**src/rtl/alu_pkg.sv**
```systemverilog
// Shared ALU definitions: ALUOp encodings and the mul/div sequencer state and mode types.
package alu_pkg;

    localparam logic [3:0] ALU_ADD = 4'd0;
    localparam logic [3:0] ALU_SUB = 4'd1;
    localparam logic [3:0] ALU_AND = 4'd2;
    localparam logic [3:0] ALU_OR  = 4'd3;
    localparam logic [3:0] ALU_XOR = 4'd4;
    localparam logic [3:0] ALU_SLT = 4'd5;
    localparam logic [3:0] ALU_SLL = 4'd6;
    localparam logic [3:0] ALU_MUL = 4'd7;
    localparam logic [3:0] ALU_DIV = 4'd8;
    localparam logic [3:0] ALU_NA  = 4'd15;

    typedef enum logic [1:0] {
        StIdle = 2'd0,
        StRun  = 2'd1,
        StDone = 2'd2
    } md_state_e;

    typedef enum logic {
        ModeMul = 1'b0,
        ModeDiv = 1'b1
    } md_mode_e;

endpackage

```
**src/rtl/muldiv_step.sv**
```systemverilog
// One combinational iteration: shift-add multiply step or restoring-divide step.
module muldiv_step
    import alu_pkg::*;
#(
    parameter int unsigned XLEN = 32
) (
    input  md_mode_e          mode_i,
    input  logic [XLEN-1:0]   acc_i,
    input  logic [XLEN-1:0]   sa_i,
    input  logic [XLEN-1:0]   sb_i,
    output logic [XLEN-1:0]   acc_o,
    output logic [XLEN-1:0]   sa_o,
    output logic [XLEN-1:0]   sb_o
);

    logic [XLEN:0] rem_sh;
    logic [XLEN:0] diff;

    always_comb begin
        // DIV: acc is the partial remainder, sa shifts dividend bits out and quotient bits in
        rem_sh = {acc_i, sa_i[XLEN-1]};
        diff   = rem_sh - {1'b0, sb_i};
        acc_o  = acc_i;
        sa_o   = sa_i;
        sb_o   = sb_i;
        if (mode_i == ModeDiv) begin
            if (diff[XLEN]) begin
                acc_o = rem_sh[XLEN-1:0];
                sa_o  = {sa_i[XLEN-2:0], 1'b0};
            end else begin
                acc_o = diff[XLEN-1:0];
                sa_o  = {sa_i[XLEN-2:0], 1'b1};
            end
        end else begin
            if (sb_i[0]) begin
                acc_o = acc_i + sa_i;
            end
            sa_o = sa_i << 1;
            sb_o = sb_i >> 1;
        end
    end

endmodule

```
**src/rtl/muldiv_sequencer.sv**
```systemverilog
// Multi-cycle RV32M MUL/DIV sequencer; stalls the core while iterating, one-cycle done strobe.
module muldiv_sequencer
    import alu_pkg::*;
#(
    parameter  int unsigned XLEN = 32,
    localparam int unsigned CntW = $clog2(XLEN)
) (
    input  logic            clk_i,
    input  logic            rst_i,
    input  logic            start_i,
    input  logic [3:0]      alu_op_i,
    input  logic [XLEN-1:0] op_a_i,
    input  logic [XLEN-1:0] op_b_i,
    input  logic            flush_i,
    output logic            stall_o,
    output logic            busy_o,
    output logic            done_o,
    output logic [XLEN-1:0] result_o
);

    md_state_e       state_q, state_d;
    md_mode_e        mode_q, mode_d;
    logic [CntW-1:0] cnt_q, cnt_d;
    logic [XLEN-1:0] acc_q, acc_d;
    logic [XLEN-1:0] sa_q, sa_d;
    logic [XLEN-1:0] sb_q, sb_d;
    logic [XLEN-1:0] result_q, result_d;
    logic            neg_q, neg_d;

    logic [XLEN-1:0] step_acc, step_sa, step_sb;
    logic            accept;
    logic            is_div;

    muldiv_step #(
        .XLEN (XLEN)
    ) u_step (
        .mode_i (mode_q),
        .acc_i  (acc_q),
        .sa_i   (sa_q),
        .sb_i   (sb_q),
        .acc_o  (step_acc),
        .sa_o   (step_sa),
        .sb_o   (step_sb)
    );

    always_comb begin
        is_div   = (alu_op_i == ALU_DIV);
        accept   = (state_q == StIdle) & start_i & ((alu_op_i == ALU_MUL) | is_div) & ~flush_i;
        state_d  = state_q;
        mode_d   = mode_q;
        cnt_d    = cnt_q;
        acc_d    = acc_q;
        sa_d     = sa_q;
        sb_d     = sb_q;
        neg_d    = neg_q;
        result_d = result_q;
        unique case (state_q)
            StIdle: begin
                if (accept) begin
                    cnt_d   = CntW'(XLEN - 1);
                    acc_d   = '0;
                    state_d = StRun;
                    if (is_div) begin
                        mode_d = ModeDiv;
                        sa_d   = op_a_i[XLEN-1] ? -op_a_i : op_a_i;
                        sb_d   = op_b_i[XLEN-1] ? -op_b_i : op_b_i;
                        neg_d  = op_a_i[XLEN-1] ^ op_b_i[XLEN-1];
                        if (op_b_i == '0) begin
                            state_d  = StDone;
                            result_d = '1;
                        end
                    end else begin
                        mode_d = ModeMul;
                        sa_d   = op_a_i;
                        sb_d   = op_b_i;
                        neg_d  = 1'b0;
                    end
                end
            end
            StRun: begin
                if (flush_i) begin
                    state_d = StIdle;
                end else begin
                    acc_d = step_acc;
                    sa_d  = step_sa;
                    sb_d  = step_sb;
                    cnt_d = cnt_q - CntW'(1);
                    if (cnt_q == '0) begin
                        state_d = StDone;
                        if (mode_q == ModeDiv) begin
                            result_d = neg_q ? -step_sa : step_sa;
                        end else begin
                            result_d = step_acc;
                        end
                    end
                end
            end
            StDone: state_d = StIdle;
            default: state_d = StIdle;
        endcase
    end

    always_ff @(posedge clk_i or posedge rst_i) begin
        if (rst_i) begin
            state_q  <= StIdle;
            mode_q   <= ModeMul;
            cnt_q    <= '0;
            acc_q    <= '0;
            sa_q     <= '0;
            sb_q     <= '0;
            neg_q    <= 1'b0;
            result_q <= '0;
        end else begin
            state_q  <= state_d;
            mode_q   <= mode_d;
            cnt_q    <= cnt_d;
            acc_q    <= acc_d;
            sa_q     <= sa_d;
            sb_q     <= sb_d;
            neg_q    <= neg_d;
            result_q <= result_d;
        end
    end

    assign stall_o  = accept | (state_q == StRun);
    assign busy_o   = (state_q != StIdle);
    assign done_o   = (state_q == StDone);
    assign result_o = result_q;

endmodule

```
**config.mk**
```make
export PLATFORM = asap7
export DESIGN_NAME = muldiv_sequencer
export DESIGN_NICKNAME = d
export VERILOG_FILES = /design/src/rtl/alu_pkg.sv /design/src/rtl/muldiv_step.sv /design/src/rtl/muldiv_sequencer.sv
export SDC_FILE = /design/constraint.sdc
export NUM_CORES = 1
export LEC_CHECK = 0
export BUFFER_PORTS_ARGS = -buffer_cell BUFx2_ASAP7_75t_R
export CAP_MARGIN = 10
export CORE_MARGIN = 3
export CORE_UTILIZATION = 55
export CORNER = BC
export CTS_BUF_LIST = BUFx8_ASAP7_75t_R
export CTS_CLUSTER_SIZE = 12
export DETAILED_ROUTE_END_ITERATION = 10
export HOLD_SLACK_MARGIN = 15.0
export PLACE_DENSITY = 0.78
export SYNTH_ARGS = -nofsm -noshare
export SYNTH_HDL_FRONTEND = slang
export SYNTH_SLANG_ARGS = --single-unit
```
**constraint.sdc**
```tcl
# times in ps, capacitances in fF
create_clock -name clk_i -period 1105 [get_ports clk_i]
set_input_delay 165.75 -clock clk_i [delete_from_list [all_inputs] [get_ports clk_i]]
set_output_delay 165.75 -clock clk_i [all_outputs]
set_load 1 [all_outputs]
```
**asap7_excerpts/config.mk**
```make
# Excerpt of asap7/config.mk
# A value set with ?= is a default, which the design's own settings replace.
export DONT_USE_CELLS          = *x1p*_ASAP7* *xp*_ASAP7*
export DONT_USE_CELLS          += SDF* ICG*
export IO_PLACER_H             ?= M4
export IO_PLACER_V             ?= M5
export MIN_ROUTING_LAYER       ?= M2
export MIN_CLK_ROUTING_LAYER   ?= M4
export MAX_ROUTING_LAYER       ?= M7
```
**asap7_excerpts/tech.lef**
```lef
# Excerpt of asap7/lef/asap7_tech_1x_201209.lef
LAYER M1
  TYPE ROUTING ;
  DIRECTION VERTICAL ;
  PITCH 0.036 ;
  WIDTH 0.018 ;
END M1
LAYER M2
  TYPE ROUTING ;
  DIRECTION HORIZONTAL ;
  WIDTH 0.018 ;
  PITCH 0.045 0.036 ;
END M2
LAYER M3
  TYPE ROUTING ;
  DIRECTION VERTICAL ;
  PITCH 0.036 ;
  WIDTH 0.018 ;
END M3
LAYER M4
  TYPE ROUTING ;
  DIRECTION HORIZONTAL ;
  PITCH 0.048 ;
  WIDTH 0.024 ;
END M4
LAYER M5
  TYPE ROUTING ;
  DIRECTION VERTICAL ;
  PITCH 0.048 ;
  WIDTH 0.024 ;
END M5
LAYER M6
  TYPE ROUTING ;
  DIRECTION HORIZONTAL ;
  PITCH 0.064 ;
  WIDTH 0.032 ;
END M6
LAYER M7
  TYPE ROUTING ;
  DIRECTION VERTICAL ;
  PITCH 0.064 ;
  WIDTH 0.032 ;
  TYPE ROUTING ;
  DIRECTION VERTICAL ;
END M7
# Excerpt of asap7/lef/asap7sc7p5t_28_R_1x_220121a.lef
SITE asap7sc7p5t
  CLASS CORE ;
  SIZE 0.054 BY 0.270 ;
END asap7sc7p5t
```
**asap7_excerpts/setRC.tcl**
```tcl
# Excerpt of asap7/setRC.tcl
# kohm/um and fF/um, for estimates until the routed wires are extracted.
set_layer_rc -layer M2 -resistance 4.62311E-02 -capacitance 1.84542E-01
set_layer_rc -layer M3 -resistance 3.63251E-02 -capacitance 1.53955E-01
set_layer_rc -layer M4 -resistance 2.03083E-02 -capacitance 1.89434E-01
set_layer_rc -layer M5 -resistance 1.93005E-02 -capacitance 1.71593E-01
set_layer_rc -layer M6 -resistance 1.18619E-02 -capacitance 1.76146E-01
set_layer_rc -layer M7 -resistance 1.25311E-02 -capacitance 1.47030E-01
set_wire_rc -signal -resistance 3.23151E-02 -capacitance 1.73323E-01
set_wire_rc -clock -resistance 5.13971E-02 -capacitance 1.44549E-01
```
**asap7_excerpts/cells.lib**
```liberty
/* Excerpt of the cell library that the flow read, with its values unchanged. It holds, for a
   selection of cell families, the type with the most total area after synthesis of run 1. It also
   covers part of the worst setup path after synthesis of run 1. Delay tables are given for some
   arcs of that path. Where several tables fit an arc's edges, the slowest sets its delay; tables
   that set no delay on this path are left out. All files have the units and conditions of the
   first. Other cells, attributes and tables are omitted. */
/* asap7/lib/NLDM/asap7sc7p5t_AO_RVT_FF_nldm_211120.lib.gz */
library (asap7sc7p5t_AO_RVT_FF_nldm_211120) {
  delay_model : table_lookup;
  capacitive_load_unit (1,ff);
  leakage_power_unit : "1pW";
  time_unit : "1ps";
  voltage_unit : "1V";
  nom_temperature : 0;
  nom_voltage : 0.77;
  operating_conditions (PVT_0P77V_0C) {
    process : 1;
    temperature : 0;
    voltage : 0.77;
  }
  cell (AO21x1_ASAP7_75t_R) {
    area : 0.08748;
    leakage_power () {
      value : 82.0151;
    }
    pin (Y) {
      direction : output;
      function : "(A1 * A2) + (B)";
      max_capacitance : 46.08;
    }
    pin (A1) {
      direction : input;
      capacitance : 0.620008;
    }
    pin (A2) {
      direction : input;
      capacitance : 0.634173;
    }
    pin (B) {
      direction : input;
      capacitance : 0.634463;
    }
  }
}
/* asap7/lib/NLDM/asap7sc7p5t_INVBUF_RVT_FF_nldm_220122.lib.gz */
library (asap7sc7p5t_INVBUF_RVT_FF_nldm_211120) {
  lu_table_template (delay_template_7x7_x1) {
    variable_1 : input_net_transition;
    variable_2 : total_output_net_capacitance;
  }
  cell (BUFx2_ASAP7_75t_R) {
    area : 0.0729;
    leakage_power () {
      value : 86.9786;
    }
    pin (Y) {
      direction : output;
      function : "A";
      max_capacitance : 92.16;
    }
    pin (A) {
      direction : input;
      capacitance : 0.577042;
    }
  }
  cell (INVx2_ASAP7_75t_R) {
    area : 0.05832;
    pin (Y) {
      direction : output;
      function : "!A";
      max_capacitance : 92.16;
      timing () {
        related_pin : "A";
        timing_sense : negative_unate;
        timing_type : combinational;
        cell_rise (delay_template_7x7_x1) {
          index_1 ("5, 10, 20, 40, 80, 160, 320");
          index_2 ("1.44, 2.88, 5.76, 11.52, 23.04, 46.08, 92.16");
          values ( \
            "4.89116, 6.83512, 10.7036, 18.2808, 33.4802, 63.7118, 124.294", \
            "6.27745, 8.52927, 12.3304, 19.9639, 35.1223, 65.3697, 125.889", \
            "8.25895, 11.2629, 15.8389, 23.4689, 38.5453, 68.7406, 129.233", \
            "10.978, 14.9511, 21.1601, 30.3434, 45.7047, 75.9444, 136.188", \
            "14.7425, 20.1642, 28.4331, 40.8575, 59.4439, 89.9515, 150.031", \
            "20.3441, 27.3995, 38.5863, 55.3843, 80.322, 117.479, 178.268", \
            "28.7247, 38.2065, 52.6754, 75.2637, 109.333, 159.068, 234.122" \
          );
        }
      }
    }
    pin (A) {
      direction : input;
      capacitance : 1.32045;
    }
  }
}
/* asap7/lib/NLDM/asap7sc7p5t_OA_RVT_FF_nldm_211120.lib.gz */
library (asap7sc7p5t_OA_RVT_FF_nldm_211120) {
  cell (OA21x2_ASAP7_75t_R) {
    area : 0.10206;
    leakage_power () {
      value : 118.393;
    }
    pin (Y) {
      direction : output;
      function : "(A1 * B) + (A2 * B)";
      max_capacitance : 92.16;
    }
    pin (A1) {
      direction : input;
      capacitance : 0.618357;
    }
    pin (A2) {
      direction : input;
      capacitance : 0.64849;
    }
    pin (B) {
      direction : input;
      capacitance : 0.636321;
    }
  }
}
/* asap7/lib/NLDM/asap7sc7p5t_SIMPLE_RVT_FF_nldm_211120.lib.gz */
library (asap7sc7p5t_SIMPLE_RVT_FF_nldm_250407) {
  lu_table_template (delay_template_7x7) {
    variable_1 : input_net_transition;
    variable_2 : total_output_net_capacitance;
  }
  cell (OR4x1_ASAP7_75t_R) {
    area : 0.10206;
    pin (Y) {
      direction : output;
      function : "(A) + (B) + (C) + (D)";
      max_capacitance : 46.08;
      timing () {
        related_pin : "D";
        timing_sense : positive_unate;
        timing_type : combinational;
        cell_fall (delay_template_7x7) {
          index_1 ("5, 10, 20, 40, 80, 160, 320");
          index_2 ("0.72, 1.44, 2.88, 5.76, 11.52, 23.04, 46.08");
          values ( \
            "25.4774, 28.3551, 33.0621, 40.9857, 55.1036, 82.0395, 135.341", \
            "26.2724, 29.148, 33.85, 41.7729, 55.8902, 82.8226, 136.125", \
            "27.7786, 30.6621, 35.3639, 43.2724, 57.4055, 84.3501, 137.654", \
            "30.1552, 33.0999, 37.8695, 45.8455, 59.9948, 86.9274, 140.229", \
            "33.5614, 36.5843, 41.473, 49.6212, 63.9987, 91.0379, 144.367", \
            "39.403, 42.5948, 47.7187, 56.1561, 70.6351, 97.8213, 151.307", \
            "50.4451, 53.9127, 59.4377, 68.282, 83.3181, 110.779, 164.325" \
          );
        }
      }
    }
    pin (A) {
      direction : input;
      capacitance : 0.65693;
    }
    pin (B) {
      direction : input;
      capacitance : 0.613645;
    }
    pin (C) {
      direction : input;
      capacitance : 0.612334;
    }
    pin (D) {
      direction : input;
      capacitance : 0.630443;
    }
  }
  cell (XNOR2x1_ASAP7_75t_R) {
    area : 0.17496;
    pin (Y) {
      direction : output;
      function : "(A * B) + (!A * !B)";
      max_capacitance : 46.08;
      timing () {
        related_pin : "B";
        timing_sense : positive_unate;
        timing_type : combinational;
        when : "A";
        cell_fall (delay_template_7x7) {
          index_1 ("5, 10, 20, 40, 80, 160, 320");
          index_2 ("0.72, 1.44, 2.88, 5.76, 11.52, 23.04, 46.08");
          values ( \
            "12.7984, 14.541, 17.7088, 23.6464, 35.2547, 58.2376, 104.11", \
            "14.4769, 16.2106, 19.374, 25.3237, 36.9455, 59.9355, 105.808", \
            "17.4439, 19.1772, 22.3421, 28.3124, 39.9252, 62.9411, 108.824", \
            "21.6984, 23.4853, 26.6843, 32.6886, 44.311, 67.3414, 113.256", \
            "27.6138, 29.4802, 32.7527, 38.7506, 50.395, 73.4259, 119.31", \
            "35.854, 37.8868, 41.3263, 47.4095, 58.9865, 81.9792, 127.911", \
            "47.7367, 50.0179, 53.7534, 59.998, 71.5407, 94.4728, 140.307" \
          );
        }
      }
    }
    pin (A) {
      direction : input;
      capacitance : 1.68122;
    }
    pin (B) {
      direction : input;
      capacitance : 1.69924;
    }
  }
  cell (XNOR2x2_ASAP7_75t_R) {
    area : 0.16038;
    cell_leakage_power : 154.365;
    leakage_power () {
      value : 154.365;
    }
    pin (Y) {
      direction : output;
      function : "(A * B) + (!A * !B)";
      max_capacitance : 92.16;
    }
    pin (A) {
      direction : input;
      capacitance : 1.08224;
    }
    pin (B) {
      direction : input;
      capacitance : 1.01434;
    }
  }
}
/* asap7/lib/NLDM/asap7sc7p5t_SEQ_RVT_FF_nldm_220123.lib */
library (asap7sc7p5t_SEQ_RVT_FF_nldm_220123) {
  cell (DFFASRHQNx1_ASAP7_75t_R) {
    area : 0.37908;
    leakage_power () {
      value : 190.671;
    }
    pin (QN) {
      direction : output;
      function : "IQN";
      max_capacitance : 46.08;
    }
    pin (CLK) {
      direction : input;
      capacitance : 0.503152;
    }
    pin (D) {
      direction : input;
      capacitance : 0.623429;
    }
    pin (RESETN) {
      direction : input;
      capacitance : 0.802909;
    }
    pin (SETN) {
      direction : input;
      capacitance : 1.16446;
    }
    ff (IQN,IQNN) {
      clear : "!SETN";
      clocked_on : "CLK";
      next_state : "!D";
      preset : "!RESETN";
    }
  }
}
```
# Cells and area after synthesis of run 1, for the excerpt's cell types
[synth_cells_by_type]
columns = ["cell_type", "count", "total_area_um2"]
rows = [
  ["DFFASRHQNx1", 137, 51.934],
  ["XNOR2x2", 165, 26.463],
  ["AO21x1", 154, 13.472],
  ["BUFx2", 142, 10.352],
  ["OA21x2", 91, 9.287],
  ["OR4x1", 12, 1.225],
  ["XNOR2x1", 2, 0.350],
  ["INVx2", 3, 0.175],
  ["other types (36)", 937, 97.730],
  ["total", 1643, 210.987],
]

# Worst setup path after synthesis of run 1, arc by arc
# OpenSTA, ideal clock, no wires.
[synth_path_start]
path_type = "in2reg"
port_arrival_ps = 165.8
[synth_arcs]
columns = ["cell_type", "arc", "edge_in_out", "input_transition_ps", "fanout", "output_load_fF", "arc_delay_ps"]
rows = [
  ["OR5x1", "E to Y", "fall to fall", 0.0, 3, 1.93, 35.6],
  ["OR3x1", "C to Y", "fall to fall", 17.8, 3, 1.93, 26.0],
  ["OR3x1", "C to Y", "fall to fall", 14.5, 3, 1.85, 25.2],
  ["OR3x1", "C to Y", "fall to fall", 14.1, 4, 2.48, 27.0],
  ["OR4x1", "D to Y", "fall to fall", 17.1, 4, 2.41, 33.4],
  ["OR5x1", "E to Y", "fall to fall", 18.4, 1, 0.58, 32.9],
  ["BUFx2", "A to Y", "fall to fall", 10.5, 8, 5.55, 20.9],
  ["OR4x1", "C to Y", "fall to fall", 16.8, 8, 5.11, 40.8],
  ["OR3x1", "C to Y", "fall to fall", 31.2, 1, 0.58, 23.2],
  ["AND2x2", "B to Y", "fall to fall", 8.2, 1, 1.70, 15.4],
  ["XNOR2x1", "B to Y", "fall to fall", 8.0, 1, 0.57, 13.5],
  ["AO221x1", "B1 to Y", "fall to fall", 8.1, 1, 1.32, 21.8],
  ["INVx2", "A to Y", "fall to rise", 12.0, 1, 0.62, 5.3],
]
[synth_capture]
arrival_ps = 486.7
required_time_ps = 1090.4
path_slack_ps = 603.7

==> results of run 1 <==
-- layout make-up --
type                            instances  area, µm²
Clock buffer                           22       3.85
Clock inverter                         10      0.598
Fill cell                            2022        151
Inverter                              127       5.63
Multi-Input combinational cell       1232        143
Sequential cell                       137       51.9
Tap cell                              142       4.14
Tie cell                              137       5.99
Timing Repair Buffer                  118       9.19
-- metrics by stage --
stage / cells / utilization (%) / total power [mW] / cell area [µm²]
after floorplan: 1779 / - / 1.62 / 217
after global placement: 1891 / 58.5 / 1.70 / 219
after detailed placement: 1891 / 58.5 / 1.72 / 219
after CTS: 1923 / 59.6 / 1.88 / 223
after global routing: 1925 / 59.8 / 1.95 / 224
final: 1925 / 59.8 / 1.89 / 224
-- placed cells by master, fill, tap and decap left out, types with 12 or more instances in the layout --
cell / instances
AO22x1: 15
DFFASRHQNx1: 137
AO221x1: 17
OA22x2: 12
OAI22x1: 35
TIEHIx1: 137
BUFx8: 22
NOR2x1: 15
AND2x2: 94
AND3x1: 84
MAJx2: 43
INVx1: 125
OA21x2: 91
BUFx2: 106
OR2x2: 45
AO21x1: 154
OAI21x1: 54
AND4x1: 32
OR4x1: 12
NAND2x1: 82
XNOR2x2: 165
AOI21x1: 38
AO31x2: 18
OA211x2: 45
XOR2x2: 60
OR3x1: 57
AO32x1: 13
-- worst max-delay path by stage --
stage	startpoint	to	slack, ps
finish	sb_q[0]	acc_q[28]	576
global route	sb_q[0]	acc_q[28]	563
CTS	sb_q[0]	result_o[2]	583
detailed placement	op_b_i[0]	result_o[25]	542
global placement	op_b_i[0]	result_o[25]	549
floorplan	op_b_i[4]	sb_q[29]	604
-- per-layer routing --
metal  vias up  track usage (%)  wire length (µm)
M3        1129             18.5              2490
M5           4             2.43               180
M7           -                0                 0
M6           0                0                 1
M1        5817                -                 -
M4         114             2.84               701
M2        8883             21.1              1790
-- power groups by stage --
| stage | Combinational, mW | Sequential, mW | Clock, mW |
|---|---|---|---|
| floorplan | 1.30 | 0.316 | 0 |
| detailed placement | 1.27 | 0.448 | 0 |
| CTS | 1.27 | 0.445 | 0.166 |
| global route | 1.33 | 0.449 | 0.173 |
| finish | 1.29 | 0.442 | 0.166 |
| global placement | 1.26 | 0.447 | 0 |
-- critical path, delay by kind of cell, from the launching register on --
kind	cells	cell delay, ps
flip-flops	1	42
buffers and inverters	1	59
adder cells (fa/ha/maj)	3	68
AND/OR/NAND/NOR	4	197
AO/OA/AOI/OAI	5	105
XOR/XNOR	1	26
-- sequential cells by signal (all words and copies together), names as in the netlist --
signal and cells:
sa_q 32, sb_q 32, cnt_q 5, result_o 32
mode_q 1, acc_q 32, state_q 2, neg_q 1
-- cells by family after synthesis --
group                    count (synthesis)  synth area share [%]
other                                    1                0.0207
AND/OR/NAND/NOR                        448                  19.3
buffers and inverters                  273                  7.74
adder cells (fa/ha/maj)                 46                  2.96
flip-flops                             137                  24.6
XOR/XNOR                               227                  17.3
AO/OA/AOI/OAI                          511                  28.1
==> results.cfg, run 1 <==
[worst_setup_path]
worst_path_max_delay_cell = NAND2x1
cp-start-kind = register
critPathKind = reg -> reg
cp-end-kind = register
crit_fanout = 30
crit_chain = INVx1 > AND2x2 > FAx1 > MAJx2 > MAJx2 > AO211x2 > AND4x1 > OAI21x1 > AO21x1 > NAND2x1 > AND3x1 > XNOR2x2 > OAI21x1 > AO21x1
cp.arrival_ps = 566
required_ps = 1141
worst_r2r_path_depth = 14
max_stage_delay_ps = 91
worstReg2RegStart = sb_q[0]
regToRegEndpoint = acc_q[28]
reg2reg_slack_ps = 576

[outcome]
status = completed

[pwr]
ir_drop_mv = 2.80
p_leak_nw = 146
combPwrFrac_pct = 67.9
net-switching-power_mw = 0.809
intPower_mw = 1.09
switching_share_pct = 42.7
seqPwrFrac_pct = 23.3
power_density_nw_per_um2 = 8460
clkPwrFrac_pct = 8.8

[timing]
fin_skew_ps = 3.96
finalCritPeriodShare_pct = 47.9
grt_setup_unrepaired = false
holdWs_ps = 39.5
tns_ps = 0
worst_pin_slew_ps = 216
hold_viol = 0
worst_slack_ps = 576
post-route-min-period_ps = 529
finalMaxSlewViolations = 0
setup_violations = 0
timing.fmax_mhz = 1890
relSlewSlack_pct = 32.4

[synthesis]
synth_top_area_share_pct = 24.6
synth-seq-cells = 137
synth_area_leaders = DFFASRHQNx1, XNOR2x2, AO21x1
async_flop_share_pct = 100
synth_seq_area_share_pct = 24.6
synth_cells = 1643
synth.most_common_cell = XNOR2x2
synth_top_area_cell = DFFASRHQNx1
ys_warn_count = 1
avgSynthCellArea_um2 = 0.128
synthFlopType = DFFASRHQNx1
ys_top_cells_by_count = XNOR2x2, AO21x1, BUFx2, DFFASRHQNx1, INVx1
yosysUniqueCellTypes = 44
syn_area_um2 = 211

[detailed_routing]
dr.pass1.iters = 4
num_vias = 15900
vias_per_cell = 8.28
drcViolationCount = 0
drtIter0Drc = 437
drt_wl_total_mm = 5.16
wire_per_inst_um = 2.68
antenna_left = 0

[min_path]
min_path_type = reg -> reg
hold_depth = 1
min_from = result_o[12]
min_to = result_o[12]

[floorplan]
core_um2 = 375
die_x_um = 25.6
num_io_pins = 107
die_area_um2 = 655
rows = 71
dieHeight_um = 25.6
initial_core_util_pct = 56.3

[final_layout]
nNetsFinal = 1845
area_growth_pct = 6.17
drive_above_1_share_pct = 41.9
n_antenna_cell = 0

[cts]
clk-insertion-delay-late_ps = 51
cts_setup_buffers = 0
numCtsBuffers = 17
cts_tree = done
cts_sinks = 137
cts_buffer_depth = 2
cts_hold_buf = 0
h-tree-depth = 4
cts_root_buffer = BUFx8
clkTransAtPathRegs_ps = 12
cts_resized = 0

[grt]
gr-total-overflow = 0
grt_max_degree = 79
grt_first_pass_wirelength_mm = 7.74
grt_pass1_vias = 13900
grt_usage_pct = 9.25

[place]
pre_cts_ws_ps = 542
gp_congestion = 0.584
io_buffers = 106
dp_hpwl_mm = 3.86

[flow_run]
maxCapViolCount = 0
Note: power is estimated with default switching activity, not from simulation.
==> run 2: changes to the inputs <==
--- a/config.mk
+++ b/config.mk
@@ -14,7 +14,7 @@
 export CTS_CLUSTER_SIZE = 12
 export DETAILED_ROUTE_END_ITERATION = 10
 export HOLD_SLACK_MARGIN = 15.0
-export PLACE_DENSITY = 0.78
+export PLACE_DENSITY = 0.81
 export SYNTH_ARGS = -nofsm -noshare
 export SYNTH_HDL_FRONTEND = slang
 export SYNTH_SLANG_ARGS = --single-unit
==> constraint.sdc (replaced) <==
# times in ps, capacitances in fF
create_clock -name clk_i -period 470 [get_ports clk_i]
set_input_delay 70.5 -clock clk_i [delete_from_list [all_inputs] [get_ports clk_i]]
set_output_delay 70.5 -clock clk_i [all_outputs]
set_load 1 [all_outputs]
==> results.cfg, run 2 (synthesized netlist as in run 1, its figures left out) <==
[outcome]
status = finished with violations
violations = slew limit

[timing]
post-route-min-period_ps = 411
hold_viol = 0
setup_violations = 0
relSlewSlack_pct = -2.42
tns_ps = 0
holdWs_ps = 39.3
fin_skew_ps = 4.65
timing.fmax_mhz = 2430
worst_slack_ps = 59.2
finalCritPeriodShare_pct = 87.4
finalMaxSlewViolations = 17
grt_setup_unrepaired = false
worst_pin_slew_ps = 328

[cts]
cts_setup_buffers = 0
clkTransAtPathRegs_ps = 14
cts_sinks = 137
h-tree-depth = 4
cts_tree = done
numCtsBuffers = 17
cts_resized = 0
cts_buffer_depth = 2
cts_root_buffer = BUFx8
cts_hold_buf = 0
clk-insertion-delay-late_ps = 52

[final_layout]
nNetsFinal = 1861
n_antenna_cell = 0
final_util_pct = 60.0
fillers = 1974
final_common_cell = XNOR2x2
area_growth_pct = 6.61
drive_above_1_share_pct = 42.4
mostFrequentLayoutCells = XNOR2x2, AO21x1, DFFASRHQNx1, TIEHIx1, INVx1

[pwr]
ir_drop_mv = 7.18
power_density_nw_per_um2 = 19900
finalPower_mw = 4.47
intPower_mw = 2.56
clkPwrFrac_pct = 8.6
net-switching-power_mw = 1.91
combPwrFrac_pct = 68.5
switching_share_pct = 42.7
p_leak_nw = 147
seqPwrFrac_pct = 22.9

[grt]
grt_max_degree = 80
gr-total-overflow = 0
grt_usage_pct = 9.24
grt_first_pass_wirelength_mm = 7.80
grt_pass1_vias = 14100

[floorplan]
initial_core_util_pct = 56.3
die_area_um2 = 655
dieHeight_um = 25.6
rows = 71
core_um2 = 375
num_io_pins = 107
die_x_um = 25.6

[detailed_routing]
m4_length_um = 679
antenna_left = 0
wire_per_inst_um = 2.66
dr.pass1.iters = 4
num_vias = 16300
drt_wl_total_mm = 5.16
drtIter0Drc = 381
drcViolationCount = 0
vias_per_cell = 8.39
wl_m3_mm = 2.58
wirelength_m2_mm = 1.76

[flow_run]
maxCapViolCount = 0

[place]
dp_hpwl_mm = 3.91
io_buffers = 106
pre_cts_ws_ps = 27.2
gp_congestion = 0.599

[worst_setup_path]
critPathKind = reg -> reg
cp.arrival_ps = 449
cp-start-kind = register
required_ps = 508
cp-end-kind = register
crit_fanout = 30

[min_path]
min_path_type = in -> reg
run 2: changes by cell type in the layout (fill, tap and decap cells not counted):
cell	previous run	this run
BUFx8	22	21
INVx2	9	8
INVx1	125	126
INVx3	2	3
BUFx3	9	27
BUFx12f	2	0
run 2: area by class of cell:
type	count	area, µm²	share of cell area [%]
Tap cell	142	4.14	1.84
Clock buffer	21	3.67	1.63
Timing Repair Buffer	134	10.2	4.55
Clock inverter	11	0.656	0.292
Inverter	127	5.63	2.50
Sequential cell	137	51.9	23.1
Tie cell	137	5.99	2.66
Multi-Input combinational cell	1232	143	63.4
run 2: layer usage:
layer / vias up / track usage [%] / share of wire (%)
M1: 5848 / - / -
M2: 9052 / 20.9 / 34
M3: 1269 / 19.1 / 50
M4: 119 / 2.71 / 13
M5: 0 / 1.86 / 2.8
M6: 0 / 0 / 0
M7: - / 0 / 0
run 2: through the flow:
stage	std cells	instance area (µm²)
after floorplan	1779	217
after global placement	1909	221
after detailed placement	1909	221
after CTS	1941	225
after global routing	1941	225
final	1941	225
run 2: critical path, cell delays in order, from the launching register on:
cell,delay [ps]
DFFASRHQNx1,51
AND2x2,23
FAx1,23
MAJx2,23
MAJx2,21
AO211x2,28
AND4x1,29
OAI21x1,13
NAND3x1,17
AO21x1,16
BUFx3,32
AND5x1,44
OR3x1,17
AO31x2,18
OA22x2,17
run 2: path summary, 6_finish.rpt:
path | start | end | slack (ps) | depth (start not counted)
hold / removal | op_a_i[0] | sa_q[0] | 39 | 2
setup reg to reg | sa_q[31] | result_o[29] | 59 | 14
setup / recovery | sa_q[31] | result_o[29] | 59 | 14
max in group asynchronous | rst_i | acc_q[15] | 281 | 3
min in group asynchronous | rst_i | acc_q[6] | 44 | 2
hold reg to reg | result_o[2] | result_o[2] | 40 | 1
run 2: power groups by stage:
stage | Sequential (mW) | Clock (mW) | Combinational [mW]
2_1_floorplan | 0.742 | 0 | 3.06
3_3_place_gp | 1.02 | 0 | 2.99
3_5_place_dp | 1.02 | 0 | 3.02
4_1_cts | 1.02 | 0.386 | 3.03
5_1_grt | 1.04 | 0.400 | 3.15
6_report | 1.02 | 0.386 | 3.06
==> run 3: changes to the inputs <==
--- a/config.mk
+++ b/config.mk
@@ -14,7 +14,7 @@
 export CTS_CLUSTER_SIZE = 12
 export DETAILED_ROUTE_END_ITERATION = 10
 export HOLD_SLACK_MARGIN = 15.0
-export PLACE_DENSITY = 0.81
+export PLACE_DENSITY = 0.78
 export SYNTH_ARGS = -nofsm -noshare
 export SYNTH_HDL_FRONTEND = slang
 export SYNTH_SLANG_ARGS = --single-unit
==> constraint.sdc (replaced) <==
# times in ps, capacitances in fF
create_clock -name clk_i -period 440 [get_ports clk_i]
set_input_delay 66 -clock clk_i [delete_from_list [all_inputs] [get_ports clk_i]]
set_output_delay 66 -clock clk_i [all_outputs]
set_load 0.5 [all_outputs]
==> results.cfg, run 3 (synthesized netlist as in run 1, its figures left out) <==
[worst_setup_path]
cp-start-kind = register
crit_start = sa_q[31]
worstReg2RegStart = sa_q[31]
critPathKind = reg -> reg
crit_fanout = 21
cp-end-kind = register
cp.arrival_ps = 440
reg2reg_slack_ps = 37
required_ps = 477

[cts]
clk-insertion-delay-late_ps = 52
cts_hold_buf = 0
cts_sinks = 137
h-tree-depth = 4
cts_buffer_depth = 2
cts_setup_buffers = 0
numCtsBuffers = 17
cts_root_buffer = BUFx8
cts_resized = 0
cts_tree = done
clkTransAtPathRegs_ps = 13

[floorplan]
dieHeight_um = 25.6
rows = 71
core_um2 = 375
die_x_um = 25.6
num_io_pins = 107
die_area_um2 = 655
initial_core_util_pct = 56.3

[pwr]
net-switching-power_mw = 2.05
seqPwrFrac_pct = 22.0
clkPwrFrac_pct = 8.1
p_leak_nw = 148
ir_drop_mv = 6.60
power_density_nw_per_um2 = 21100
combPwrFrac_pct = 69.9
switching_share_pct = 43.1
intPower_mw = 2.71
finalPower_mw = 4.76

[final_layout]
fillers = 1934
nNetsFinal = 1873
final_common_cell = XNOR2x2
fin_cells = 1952
area_growth_pct = 7.05
drive_above_1_share_pct = 42.9
mostFrequentLayoutCells = XNOR2x2, AO21x1, DFFASRHQNx1, TIEHIx1, INVx1
n_antenna_cell = 0
final_util_pct = 60.3

[timing]
holdWs_ps = 36.8
setup_violations = 0
fin_skew_ps = 4.34
finalMaxSlewViolations = 0
tns_ps = 0
finalCritPeriodShare_pct = 91.6
worst_pin_slew_ps = 238
relSlewSlack_pct = 25.6
timing.fmax_mhz = 2480
post-route-min-period_ps = 403
hold_viol = 0
grt_setup_unrepaired = false

[detailed_routing]
antenna_left = 0
vias_per_cell = 8.34
drcViolationCount = 0
num_vias = 16300
drt_wl_total_mm = 5.19
wire_per_inst_um = 2.66
drtIter0Drc = 351
dr.pass1.iters = 4

[min_path]
min_path_type = in -> reg
min_from = op_a_i[0]

[place]
dp_hpwl_mm = 3.97
io_buffers = 106
gp_congestion = 0.596
dpl.cell_count = 1921

[grt]
grt_usage_pct = 9.28
grt_first_pass_wirelength_mm = 7.83
grt_max_degree = 79
gr-total-overflow = 0
grt_pass1_vias = 14200

[outcome]
status = completed

[flow_run]
maxCapViolCount = 0
## run 3: per-layer routing
metal | vias to the layer above | GRT usage [%] | wire (µm)
M1 | 5871 | - | -
M2 | 9097 | 21.4 | 1790
M3 | 1214 | 18.8 | 2540
M4 | 102 | 2.80 | 716
M5 | 0 | 2.00 | 143
M6 | 0 | 0 | 0
M7 | - | 0 | 0
## run 3: layout make-up
class	count	area, µm²	share of cell area, %
multi-input combinational	1232	143	63.2
inverter	127	5.63	2.49
clock inverter	14	0.991	0.439
tap	142	4.14	1.83
sequential	137	51.9	23.0
tie	137	5.99	2.65
clock buffer	17	2.97	1.32
timing repair buffer	146	11.5	5.10
## run 3: final timing paths
path	endpoint	depth (start not counted)
setup / recovery	result_o[29]	14
hold / removal	sa_q[0]	2
setup reg to reg	result_o[29]	14
hold reg to reg	result_o[18]	1
max in group asynchronous	sa_q[30]	3
min in group asynchronous	result_o[4]	2
## run 3: critical path: stages (launching register included)
cell         delay (ps)
DFFASRHQNx1          51
AND2x2               23
FAx1                 24
MAJx2                23
MAJx2                21
AO211x2              29
AND4x1               29
OAI21x1              12
NAND3x1              17
AO21x1               22
BUFx3                30
AND5x1               39
OR3x1                17
AO31x2               18
OA22x2               17
## run 3: per-stage QoR
step	area (µm²)	worst slack (ps)
finish	226	36.9
global route	226	29.6
CTS	226	42.7
detailed placement	222	5.91
global placement	222	8.37
floorplan	217	34.7
## run 3: power groups by stage
stage                     clock network, mW  registers (mW)  logic (mW)
after global placement                    0            1.05        3.27
after global routing                  0.399            1.06        3.44
final                                 0.386            1.05        3.33
after detailed placement                  0            1.05        3.30
after floorplan                           0           0.792        3.27
after CTS                             0.384            1.04        3.30
